--- src/rtl/types_pkg.sv ---
// Shared types for the depth pipeline.
//   pixel_data_t       : rasterizer pixel payload (depth + packed colour)
//   depth_ctrl_state_t : frame life-cycle state of depth_frame_controller
package types_pkg;

  typedef struct packed {
    logic [15:0] depth;
    logic [23:0] color;
  } pixel_data_t;

  typedef enum logic [1:0] {
    IDLE  = 2'd0,
    CLEAR = 2'd1,
    RUN   = 2'd2,
    DRAIN = 2'd3
  } depth_ctrl_state_t;

endpackage

--- src/rtl/addr_sweep_counter.sv ---
// Parameterised up-counter used for both the Z clear sweep and the drain wait.
//   clk, rstn : clock, asynchronous active-low reset
//   i_start   : force the count back to 0 (has priority over i_en)
//   i_en      : advance the count by one
//   o_count   : current count (registered)
//   o_tc      : count equals LAST_VALUE
// On reaching LAST_VALUE an enabled count returns to 0 rather than running past
// the last value.
module addr_sweep_counter #(
  parameter int unsigned WIDTH      = 8,
  parameter int unsigned LAST_VALUE = 255
) (
  input  logic             clk,
  input  logic             rstn,
  input  logic             i_start,
  input  logic             i_en,
  output logic [WIDTH-1:0] o_count,
  output logic             o_tc
);

  localparam logic [WIDTH-1:0] LAST = WIDTH'(LAST_VALUE);

  logic [WIDTH-1:0] r_count;

  always_ff @(posedge clk or negedge rstn) begin
    if (!rstn) begin
      r_count <= '0;
    end else if (i_start) begin
      r_count <= '0;
    end else if (i_en) begin
      if (r_count == LAST) r_count <= '0;
      else                 r_count <= r_count + 1'b1;
    end
  end

  assign o_count = r_count;
  assign o_tc    = (r_count == LAST);

endmodule

--- src/rtl/depth_frame_controller.sv ---
// Per-frame Z-buffer sequencer between the rasterizer and the depth buffer:
// clears every address at frame start, then admits pixel writes, then drains
// the depth-test pipeline before signalling frame done.
//   clk, rstn                     : clock, asynchronous active-low reset
//   frame_start_i / frame_end_i   : single-cycle frame control pulses
//   pix_valid_i/pix_data_i/pix_addr_i, pix_ready_o : rasterizer pixel handshake
//   db_write_*                    : combinational write pass-through to depth buffer
//   db_clear_req_o/db_clear_addr_o: registered clear sweep to depth buffer
//   busy_o, frame_done_o, frame_count_o : status
module depth_frame_controller
  import types_pkg::*;
#(
  parameter int unsigned BUFFER_WIDTH      = 160,
  parameter int unsigned BUFFER_HEIGHT     = 120,
  parameter int unsigned BUFFER_ADDR_WIDTH = $clog2(BUFFER_WIDTH*BUFFER_HEIGHT),
  parameter int unsigned DRAIN_CYCLES      = 3,
  parameter int unsigned FRAME_CNT_WIDTH   = 16
) (
  input  logic                         clk,
  input  logic                         rstn,
  input  logic                         frame_start_i,
  input  logic                         frame_end_i,
  input  logic                         pix_valid_i,
  output logic                         pix_ready_o,
  input  pixel_data_t                  pix_data_i,
  input  logic [BUFFER_ADDR_WIDTH-1:0] pix_addr_i,
  output logic                         db_write_req_o,
  output pixel_data_t                  db_write_pixel_o,
  output logic [BUFFER_ADDR_WIDTH-1:0] db_write_addr_o,
  output logic                         db_clear_req_o,
  output logic [BUFFER_ADDR_WIDTH-1:0] db_clear_addr_o,
  output logic                         busy_o,
  output logic                         frame_done_o,
  output logic [FRAME_CNT_WIDTH-1:0]   frame_count_o
);

  localparam int unsigned NUM_PIX  = BUFFER_WIDTH * BUFFER_HEIGHT;
  localparam int unsigned DRAIN_W  = $clog2(DRAIN_CYCLES + 1);

  depth_ctrl_state_t            r_state;
  logic                         r_pix_ready;
  logic                         r_clear_req;
  logic                         r_busy;
  logic                         r_frame_done;
  logic                         r_pending_start;
  logic [FRAME_CNT_WIDTH-1:0]   r_frame_count;

  logic [BUFFER_ADDR_WIDTH-1:0] w_sweep_count;
  logic                         w_sweep_tc;
  logic [DRAIN_W-1:0]           w_drain_count;
  logic                         w_drain_tc;

  // Counters are held at 0 outside their own state, so entering CLEAR or
  // DRAIN always begins from a zero count without an explicit start pulse.
  addr_sweep_counter #(
    .WIDTH      (BUFFER_ADDR_WIDTH),
    .LAST_VALUE (NUM_PIX - 1)
  ) u_sweep (
    .clk     (clk),
    .rstn    (rstn),
    .i_start (r_state != CLEAR),
    .i_en    (r_state == CLEAR),
    .o_count (w_sweep_count),
    .o_tc    (w_sweep_tc)
  );

  addr_sweep_counter #(
    .WIDTH      (DRAIN_W),
    .LAST_VALUE (DRAIN_CYCLES - 1)
  ) u_drain (
    .clk     (clk),
    .rstn    (rstn),
    .i_start (r_state != DRAIN),
    .i_en    (r_state == DRAIN),
    .o_count (w_drain_count),
    .o_tc    (w_drain_tc)
  );

  always_ff @(posedge clk or negedge rstn) begin
    if (!rstn) begin
      r_state         <= IDLE;
      r_pix_ready     <= 1'b0;
      r_clear_req     <= 1'b0;
      r_busy          <= 1'b0;
      r_frame_done    <= 1'b0;
      r_pending_start <= 1'b0;
      r_frame_count   <= '0;
    end else begin
      r_frame_done <= 1'b0;
      case (r_state)
        IDLE: begin
          if (frame_start_i) begin
            r_state     <= CLEAR;
            r_clear_req <= 1'b1;
            r_busy      <= 1'b1;
          end
        end
        CLEAR: begin
          if (w_sweep_tc) begin
            r_state     <= RUN;
            r_clear_req <= 1'b0;
            r_pix_ready <= 1'b1;
          end
        end
        RUN: begin
          if (frame_start_i || frame_end_i) begin
            r_state         <= DRAIN;
            r_pix_ready     <= 1'b0;
            r_pending_start <= frame_start_i;
          end
        end
        DRAIN: begin
          if (frame_start_i) r_pending_start <= 1'b1;
          if (w_drain_tc) begin
            r_frame_done  <= 1'b1;
            r_frame_count <= r_frame_count + 1'b1;
            // A start arriving on the final drain cycle is honoured directly.
            if (r_pending_start || frame_start_i) begin
              r_state         <= CLEAR;
              r_clear_req     <= 1'b1;
              r_pending_start <= 1'b0;
            end else begin
              r_state <= IDLE;
              r_busy  <= 1'b0;
            end
          end
        end
        default: begin
          r_state     <= IDLE;
          r_pix_ready <= 1'b0;
          r_clear_req <= 1'b0;
          r_busy      <= 1'b0;
        end
      endcase
    end
  end

  assign pix_ready_o      = r_pix_ready;
  assign db_clear_req_o   = r_clear_req;
  assign db_clear_addr_o  = w_sweep_count;
  assign busy_o           = r_busy;
  assign frame_done_o     = r_frame_done;
  assign frame_count_o    = r_frame_count;

  assign db_write_req_o   = pix_valid_i & r_pix_ready;
  assign db_write_pixel_o = pix_data_i;
  assign db_write_addr_o  = pix_addr_i;

endmodule

--- config.mk ---
export PLATFORM = ihp-sg13g2
export DESIGN_NAME = depth_frame_controller
export DESIGN_NICKNAME = d
export VERILOG_FILES = /design/src/rtl/types_pkg.sv /design/src/rtl/addr_sweep_counter.sv /design/src/rtl/depth_frame_controller.sv
export SDC_FILE = /design/constraint.sdc
export NUM_CORES = 1
export LEC_CHECK = 0
export ABC_CLOCK_PERIOD_IN_PS = 1300
export BUFFER_PORTS_ARGS = -buffer_cell sg13g2_buf_2
export CAP_MARGIN = 20
export CORE_ASPECT_RATIO = 2
export CORE_MARGIN = 17
export CORE_UTILIZATION = 44
export DETAILED_ROUTE_END_ITERATION = 8
export GPL_TIMING_DRIVEN = 0
export HOLD_SLACK_MARGIN = 0.12
export PLACE_DENSITY = 0.92
export SLEW_MARGIN = 20
export SYNTH_ARGS = -nofsm -noshare
export SYNTH_HDL_FRONTEND = slang
export SYNTH_SLANG_ARGS = --single-unit
--- constraint.sdc ---
create_clock -name clk -period 1.3 [get_ports clk]
set_input_delay 0.065 -clock clk [delete_from_list [all_inputs] [get_ports clk]]
set_output_delay 0.065 -clock clk [all_outputs]
set_load 0.05 [all_outputs]
==> impl_metrics.py, run 1 <==
metrics = {
    "sta": {
        "max_freq_mhz": 787,
        "fin_crit_sh_pct": 97.8,
        "rsz0062_at_grt": "true",
        "worst_clock_skew_ps": 7.88,
        "finalSetupTns_ps": 0,
        "drv_fanout": 0,
        "slew_headroom_pct": 90.2,
        "min_period_ps": 1270,
        "hold_viol": 0,
        "tightest_slew_ps": 246,
        "hold_slack_ps": 192,
        "maxSlewViolCount": 0,
        "setup_violations": 0,
    },
    "detailed_routing": {
        "wl_metal2_mm": 4.56,
        "drt-initial-drc-count": 123,
        "routedWlPerCell_um": 25.8,
        "antenna_left": 0,
        "routed-wl-metal3_mm": 4.47,
        "vias": 1874,
        "wl_metal4_um": 237,
        "drcViolationCount": 0,
        "wl_mm": 9.27,
        "dr.pass1.iters": 4,
        "top_layer_used": "Metal4",
        "via_per_inst": 5.21,
    },
    "grt": {
        "first_global_vias": 1861,
        "gr-total-overflow": 0,
        "grt_max_degree": 9,
        "grt_usage_pct": 7.48,
        "grt_pass1_wl_mm": 13.1,
        "antenna_found_initial": 0,
    },
    "setup_path": {
        "worstPathRequired_ps": 1390,
        "startpoint_type": "register",
        "crit_top_cell": "buf_1",
        "cp.arrival_ps": 1360,
        "critical_path_class": "register to register",
        "crit_path_top_delay_cell": "dfrbpq_2",
        "path_buf_inv": 9,
        "worstSetupEndpointType": "register",
        "path_cells": "nand4_1 > buf_2 > buf_1 > buf_1 > buf_1 > buf_1 > buf_1 > buf_1 > buf_1 > buf_1 > nor3_2 > xnor2_1",
        "worstPathMaxFanout": 5,
        "critPathMaxStageDelay_ps": 210,
        "crit_family": "buffers and inverters",
    },
    "synth": {
        "synth_flop_cell": "dfrbpq_1",
        "yosys-top-cells-area": "dfrbpq_1 (52%), buf_1 (11%), xnor2_1 (6.1%)",
        "synthSimpleGateAreaFrac_pct": 19.7,
        "ys_seq_area_share_pct": 51.6,
        "synth_compound_area_share_pct": 5.21,
        "syn-cell-area_um2": 3800,
        "ys_seq_elements": 40,
        "yosysWarnings": 1,
        "synth_top_cell_by_area": "dfrbpq_1",
        "synth_comb_area_leader": "simple AND/OR/NAND/NOR gates",
        "synth_common_cells": "buf_1 (57), dfrbpq_1 (40), xnor2_1 (16)",
        "syn_nets": 292,
        "synth_top_area_share_pct": 51.6,
        "yosys-mux-area-fraction_pct": 0,
        "synth.most_common_cell": "buf_1",
        "synth_xor_area_share_pct": 10.3,
        "synthCells": 232,
        "avgSynthCellArea_um2": 16.4,
        "synth_cell_type_count": 28,
    },
    "floorplanning": {
        "die_area_um2": 16500,
        "die_h_um": 165,
        "n_tap_cell": 0,
        "rows": 34,
        "start_util_pct": 45.3,
        "io_pins": 151,
        "core_um2": 8390,
        "die_w_um": 99.7,
    },
    "clock_tree": {
        "clkTransAtPathRegs_ps": 40,
        "clockBufferDepth": 2,
        "cts.sinks": 40,
        "cts_tree": "done",
        "root_buffer": "buf_4",
        "insertion_delay_ps": 230,
        "cts_buffers": 9,
        "cts_max_level": 3,
    },
    "layout": {
        "final_net_count": 422,
        "drive_gt1_share_pct": 34.4,
        "final_cells": 360,
        "nFillCells": 430,
        "post-route-util_pct": 59.7,
        "n_antenna_cell": 0,
        "area_growth_pct": 32.0,
    },
    "power_and_ir_drop": {
        "ir_drop_v": 0.00995,
        "p_leak_nw": 245,
        "p_total_mw": 2.87,
        "power_density_nw_per_um2": 573,
    },
    "placed_design": {
        "placed_cells": 337,
        "port_buffers": 95,
        "gp_congestion": 0.582,
        "dp_hpwl_mm": 7.76,
    },
    "job": {
        "maxCapViolations": 0,
    },
    "min_path": {
        "min-delay-path-class": "input port to asynchronous set/reset pin",
    },
    "outcome": {
        "outcome": "complete, no violations",
    },
}
-- registers in the layout (all words and copies together), names as in the netlist --
register         cells
busy_o               1
db_clear_req_o       1
frame_count_o       16
frame_done_o         1
pix_ready_o          1
r_pending_start      1
r_state              2
u_drain.o_count      2
u_sweep.o_count     15
-- logic make-up after synthesis --
logic type                Yosys count
AOI/OAI and AO/OA                  21
xor gates and xnor gates           27
DFF                                40
buffers and inverters              66
and+or+nand+nor                    78
-- layout by cell type (no fill, tap or decap), drive strengths merged --
master / count
and3: 1
buf: 186
or3: 4
nand4: 9
nor3: 3
a22oi: 2
nor4: 1
nand3: 10
o21ai: 12
dfrbpq: 40
xnor2: 16
nand2b: 5
a21oi: 6
or4: 2
and2: 2
nand2: 15
nor2: 14
nor2b: 2
inv: 6
or2: 4
a21o: 1
xor2: 11
and4: 4
dlygate4sd3: 2
nand3b: 2
-- metrics by stage --
stage                     worst slack, ps  cell area (um2)
after floorplan                      38.6             3800
after global placement                147             4660
after detailed placement            -71.6             4730
after CTS                            11.6             4960
after global routing                -72.0             5010
final                                28.8             5010
-- power by group --
group          total (mW)  switching [mW]  internal [mW]
logic               0.541           0.374          0.167
registers            1.82          0.0637           1.75
clock network       0.515           0.262          0.253
total                2.87           0.699           2.17
-- metal layers --
layer | global-route usage [%] | up-vias
Metal5 | 0 | -
Metal1 | - | 1010
Metal3 | 11.6 | 40
Metal4 | 0.176 | 0
Metal2 | 18.9 | 824
-- path summary, 6_finish.rpt --
check / from / endpoint / slack, ps / cells after the start
min in group clk: u_drain.o_count[0] / u_drain.o_count[0] / 290 / 1
setup / recovery: frame_count_o[1] / frame_count_o[4] / 30 / 12
setup reg to reg: frame_count_o[1] / frame_count_o[4] / 30 / 12
max in group asynchronous: rstn / frame_count_o[7] / 750 / 3
hold reg to reg: u_drain.o_count[0] / u_drain.o_count[0] / 290 / 1
hold / removal: rstn / r_state[0] / 190 / 2
-- cell type report --
type                       instances  area [um2]  area share, %
sequential                        40        1970           39.4
multi-input combinational        126        1350           26.9
timing repair buffer             119        1060           21.1
buffer                            60         466           9.30
clock buffer                       9         131           2.61
inverter                           6        32.7          0.652
-- worst register-to-register path, stage delays in order (launching register included) --
cell and delay [ps]:
dfrbpq_2 210, nand4_1 110, buf_2 110, buf_1 70, buf_1 60, buf_1 60
buf_1 60, buf_1 70, buf_1 70, buf_1 70, buf_1 80, nor3_2 80
xnor2_1 100
-- repair_timing --
action                     4_1_cts  5_1_grt
hold endpoints to repair         3        0
pin swaps                        1        1
setup buffers                    8        4
gates resized for setup          4        7
setup endpoints to repair        6        9
hold buffers                     2        0
(Power assumes the default switching activity.)
==> run 2: changes to the inputs <==
--- a/config.mk
+++ b/config.mk
@@ -5,16 +5,16 @@
 export SDC_FILE = /design/constraint.sdc
 export NUM_CORES = 1
 export LEC_CHECK = 0
-export ABC_CLOCK_PERIOD_IN_PS = 1300
+export ABC_CLOCK_PERIOD_IN_PS = 1600
 export BUFFER_PORTS_ARGS = -buffer_cell sg13g2_buf_2
 export CAP_MARGIN = 20
 export CORE_ASPECT_RATIO = 2
 export CORE_MARGIN = 17
-export CORE_UTILIZATION = 44
+export CORE_UTILIZATION = 48
 export DETAILED_ROUTE_END_ITERATION = 8
 export GPL_TIMING_DRIVEN = 0
 export HOLD_SLACK_MARGIN = 0.12
-export PLACE_DENSITY = 0.92
+export PLACE_DENSITY = 0.95
 export SLEW_MARGIN = 20
 export SYNTH_ARGS = -nofsm -noshare
 export SYNTH_HDL_FRONTEND = slang
==> constraint.sdc (replaced) <==
create_clock -name clk -period 1.6 [get_ports clk]
set_input_delay 0.08 -clock clk [delete_from_list [all_inputs] [get_ports clk]]
set_output_delay 0.08 -clock clk [all_outputs]
set_load 0.05 [all_outputs]
==> run 2 against run 1 <==
Fmax decreased by 8.8%; combinational power decreased by 20%; first-iteration DRC count decreased by 41%; worst setup slack improved by 180 ps; sequential cell count unchanged; utilization increased by 5.0 points; wire length increased by 0.33%; global-route usage increased by 0.95 points; die area decreased by 6.1%; hold slack got worse by 61 ps; total power decreased by 19%; largest power group unchanged; highest routed layer unchanged.
==> impl_metrics.py, run 2 (same netlist as run 1, synthesis figures left out) <==
metrics = {
    "layout": {
        "post-route-util_pct": 64.7,
        "final_common_cell": "buf_2",
        "n_antenna_cell": 0,
        "layout_common_cells": "buf_2 (95), buf_1 (68), dfrbpq_1 (40), xnor2_1 (16), nand2_1 (15)",
        "nFillCells": 369,
        "drive_gt1_share_pct": 32.2,
        "largest_reg_flops": 16,
        "seq_area_um2": 1960,
        "multi_input_area_um2": 1340,
        "final_net_count": 410,
        "area_growth_pct": 28.7,
    },
    "clock_tree": {
        "cts_hold_buf": 1,
        "clockBufferDepth": 2,
        "post-cts-setup-buffers": 0,
        "root_buffer": "buf_4",
        "cts_buffers": 9,
        "clkTransAtPathRegs_ps": 40,
        "cts_resized": 0,
        "cts.sinks": 40,
        "insertion_delay_ps": 230,
        "cts_max_level": 3,
        "cts_tree": "done",
    },
    "detailed_routing": {
        "antenna_left": 0,
        "wl_metal4_um": 242,
        "wl_metal2_mm": 4.91,
        "wl_mm": 9.30,
        "via_per_inst": 5.28,
        "drcViolationCount": 0,
        "drt-initial-drc-count": 72,
        "vias": 1836,
        "dr.pass1.iters": 4,
        "routedWlPerCell_um": 26.7,
        "routed-wl-metal3_mm": 4.15,
    },
    "setup_path": {
        "startpoint_type": "register",
        "cp.arrival_ps": 1500,
        "crit_path_top_delay_cell": "dfrbpq_1",
        "critical_path_class": "register to register",
        "worstSetupEndpointType": "register",
        "path_cells": "nand2_1 > nor4_2 > buf_4 > buf_1 > nand4_1 > xnor2_1",
        "worstPathMaxFanout": 8,
        "critPathMaxStageDelay_ps": 260,
        "worstPathRequired_ps": 1700,
    },
    "power_and_ir_drop": {
        "ir_drop_v": 0.00344,
        "power_density_nw_per_um2": 474,
        "p_total_mw": 2.32,
        "p_leak_nw": 199,
    },
    "sta": {
        "finalSetupTns_ps": 0,
        "fin_crit_sh_pct": 87.1,
        "min_period_ps": 1390,
        "setup_violations": 0,
        "slew_headroom_pct": 90.0,
        "maxSlewViolCount": 0,
        "drv_fanout": 0,
        "hold_slack_ps": 131,
        "max_freq_mhz": 717,
        "tightest_slew_ps": 251,
        "rsz0062_at_grt": "false",
        "worst_clock_skew_ps": 5.85,
        "hold_viol": 0,
    },
    "min_path": {
        "min-delay-path-class": "input port to register",
    },
    "grt": {
        "grt_max_degree": 9,
        "grt_usage_pct": 8.43,
        "antenna_found_initial": 0,
        "first_global_vias": 1877,
        "grt_pass1_wl_mm": 13.9,
        "gr-total-overflow": 0,
    },
    "floorplanning": {
        "die_w_um": 96.9,
        "start_util_pct": 50.3,
        "die_h_um": 160,
        "rows": 32,
        "io_pins": 151,
        "core_um2": 7550,
        "n_tap_cell": 0,
        "die_area_um2": 15500,
    },
    "placed_design": {
        "gp_congestion": 0.573,
        "dp_hpwl_mm": 7.90,
        "port_buffers": 95,
    },
    "outcome": {
        "outcome": "complete, no violations",
    },
    "job": {
        "maxCapViolations": 0,
    },
}
run 2: path summary, 6_finish.rpt:
kind	slack (ps)	cells past startpoint	startpoint	endpoint
min reg2reg	290	1	frame_count_o[15]	frame_count_o[15]
max	210	6	r_state[0]	frame_count_o[11]
max reg2reg	210	6	r_state[0]	frame_count_o[11]
min	130	4	frame_end_i	pix_ready_o
max in group asynchronous	870	4	rstn	u_sweep.o_count[6]
min in group asynchronous	170	2	rstn	u_sweep.o_count[3]
run 2: final cells by class:
class,instances,share of cell area [%]
flip-flops and latches,40,40.1
repair buffers,107,19.6
plain buffers,60,9.54
clock buffers,9,2.67
inverters,6,0.668
multi-input cells,126,27.4
run 2: where the power goes:
| group | total [mW] | switching (mW) | internal, mW |
|---|---|---|---|
| combinational | 0.435 | 0.301 | 0.134 |
| sequential | 1.46 | 0.0479 | 1.42 |
| clock | 0.416 | 0.210 | 0.206 |
| total | 2.32 | 0.559 | 1.76 |
run 2: metrics by stage:
step | instance area, um2 | setup WS, ps | cells
final | 4890 | 206 | 348
after global routing | 4890 | 90.3 | 348
after CTS | 4890 | 213 | 348
after detailed placement | 4740 | 236 | 338
after global placement | 4660 | 431 | 327
after floorplan | 3800 | 339 | 232
run 2: per-layer routing:
layer   GRT usage (%)  vias up  share of wire, %
Metal1              -      984                 -
Metal2           22.5      818                53
Metal3           12.3       34                45
Metal4          0.155        0               2.6
Metal5              0        -                 0
run 2: critical path: cells and delay by family (launching register included):
family | cells | cell delay (ps)
xor gates and xnor gates | 1 | 120
buffers and inverters | 2 | 330
DFF | 1 | 260
and+or+nand+nor | 3 | 560
==> run 3: changes to the inputs <==
--- a/config.mk
+++ b/config.mk
@@ -5,8 +5,8 @@
 export SDC_FILE = /design/constraint.sdc
 export NUM_CORES = 1
 export LEC_CHECK = 0
-export ABC_CLOCK_PERIOD_IN_PS = 1600
-export BUFFER_PORTS_ARGS = -buffer_cell sg13g2_buf_2
+export ABC_CLOCK_PERIOD_IN_PS = 1630
+export BUFFER_PORTS_ARGS = -buffer_cell sg13g2_buf_4
 export CAP_MARGIN = 20
 export CORE_ASPECT_RATIO = 2
 export CORE_MARGIN = 17
==> constraint.sdc (replaced) <==
create_clock -name clk -period 1.63 [get_ports clk]
set_input_delay 0.0815 -clock clk [delete_from_list [all_inputs] [get_ports clk]]
set_output_delay 0.0815 -clock clk [all_outputs]
set_load 0.05 [all_outputs]
==> run 3 against run 2 <==
Count of clock-buffer cells in the layout unchanged; total power grew 0.51%; cell count did not move; worst setup slack lost 52 ps; via count grew 0.71%; die area unchanged; wire length down 1.0%; sequential power barely moved; combinational power rose by 10%; critical endpoint unchanged; largest cell class unchanged.
==> impl_metrics.py, run 3 (same netlist as run 1, synthesis figures left out) <==
metrics = {
    "detailed_routing": {
        "via_per_inst": 5.31,
        "routed-wl-metal3_mm": 4.26,
        "dr.pass1.iters": 4,
        "drcViolationCount": 0,
        "wl_metal2_mm": 4.84,
        "vias": 1849,
        "antenna_left": 0,
        "top_layer_used": "Metal4",
        "wl_metal4_um": 112,
        "drt-initial-drc-count": 91,
        "routedWlPerCell_um": 26.5,
        "wl_mm": 9.21,
    },
    "sta": {
        "min_period_ps": 1480,
        "tightest_slew_ps": 234,
        "fin_crit_sh_pct": 90.5,
        "worst_clock_skew_ps": 4.84,
        "maxSlewViolCount": 0,
        "drv_fanout": 0,
        "slew_headroom_pct": 90.7,
        "rsz0062_at_grt": "false",
        "finalSetupTns_ps": 0,
        "hold_viol": 0,
        "max_freq_mhz": 678,
        "setup_violations": 0,
    },
    "layout": {
        "final_common_cell": "buf_4",
        "layout_common_cells": "buf_4 (106), buf_1 (68), dfrbpq_1 (40), xnor2_1 (16), nand2_1 (15)",
        "post-route-util_pct": 71.6,
        "largest_reg_flops": 16,
        "drive_gt1_share_pct": 32.2,
        "area_growth_pct": 42.3,
        "n_antenna_cell": 0,
        "final_net_count": 410,
    },
    "grt": {
        "grt_max_degree": 9,
        "first_global_vias": 1899,
        "gr-total-overflow": 0,
        "grt_pass1_wl_mm": 13.8,
        "grt_usage_pct": 8.39,
        "antenna_found_initial": 0,
    },
    "power_and_ir_drop": {
        "ir_drop_v": 0.00506,
        "power_density_nw_per_um2": 431,
        "p_leak_nw": 180,
    },
    "floorplanning": {
        "die_w_um": 96.9,
        "core_um2": 7550,
        "die_h_um": 160,
        "rows": 32,
        "start_util_pct": 50.3,
        "io_pins": 151,
        "die_area_um2": 15500,
        "n_tap_cell": 0,
    },
    "setup_path": {
        "worstPathMaxFanout": 8,
        "critPathMaxStageDelay_ps": 270,
        "cp.arrival_ps": 1580,
        "worstPathRequired_ps": 1730,
        "critical_path_class": "register to register",
        "startpoint_type": "register",
        "regToRegStartpoint": "r_state[0]",
        "crit_path_top_delay_cell": "dfrbpq_1",
        "critPathLaunch": "r_state[0]",
        "path_cells": "nand2_1 > nor4_2 > buf_4 > buf_1 > nand4_1 > xnor2_1",
        "worstSetupEndpointType": "register",
    },
    "job": {
        "maxCapViolations": 0,
    },
    "placed_design": {
        "gp_congestion": 0.581,
        "dp_hpwl_mm": 7.94,
        "port_buffers": 95,
    },
    "clock_tree": {
        "cts.sinks": 40,
        "cts_tree": "done",
        "cts_max_level": 3,
        "insertion_delay_ps": 220,
        "root_buffer": "buf_4",
        "clockBufferDepth": 2,
        "clkTransAtPathRegs_ps": 40,
        "cts_buffers": 9,
    },
    "min_path": {
        "worstHoldStart": "frame_end_i",
        "min-delay-path-class": "input port to register",
    },
    "outcome": {
        "outcome": "complete, no violations",
    },
}
==> run 3: cell types whose count changed in the layout (fill, tap and decap cells not counted) <==
cell,before,now
buf_2,95,0
buf_4,11,106
==> run 3: per-layer routing <==
layer | up-vias | global-route usage (%)
Metal1 | 989 | -
Metal2 | 836 | 21.4
Metal3 | 24 | 13.0
Metal4 | 0 | 0.0933
Metal5 | - | 0
==> run 3: area by class of cell <==
class / instances / area, um2
buffer: 60 / 466
clock buffer: 9 / 131
inverter: 6 / 32.7
sequential: 40 / 1960
multi-input combinational: 126 / 1340
timing repair buffer: 107 / 1480
fill: 340 / 2140
==> run 3: where the power goes <==
part | switching, mW | internal (mW)
logic | 0.295 | 0.185
registers | 0.0484 | 1.39
clock network | 0.207 | 0.202
total | 0.550 | 1.78
==> run 3: critical path: cells and delay by family (launching register included) <==
family,cells,cell delay (ps)
AND/OR/NAND/NOR,3,610
flip-flops,1,270
buffers and inverters,2,320
XOR/XNOR,1,150
==> run 3: stage by stage <==
| stage | instance area (um2) | cells | power (mW) | setup WS (ps) | hold slack [ps] |
|---|---|---|---|---|---|
| floorplan | 3800 | 232 | 1.74 | 369 | 179 |
| global placement | 5180 | 327 | 1.92 | 444 | 271 |
| detailed placement | 5260 | 338 | 1.94 | 197 | 279 |
| CTS | 5400 | 348 | 2.34 | 156 | 134 |
| global route | 5400 | 348 | 2.41 | 48.6 | 140 |
| finish | 5400 | 348 | 2.33 | 154 | 154 |
==> run 3: path summary, 6_finish.rpt <==
check	to	slack, ps	depth (start not counted)
max in group asynchronous	frame_count_o[7]	1130	3
min in group asynchronous	frame_count_o[9]	160	2
hold / removal	r_pending_start	150	4
setup reg to reg	frame_count_o[11]	150	6
setup / recovery	frame_count_o[11]	150	6
hold reg to reg	frame_count_o[15]	290	1
==> run 3: timing repair <==
action,in CTS,in global routing
hold buffers,1,0
resized for setup,0,0
endpoints found under the hold margin,1,0
setup buffers,0,0
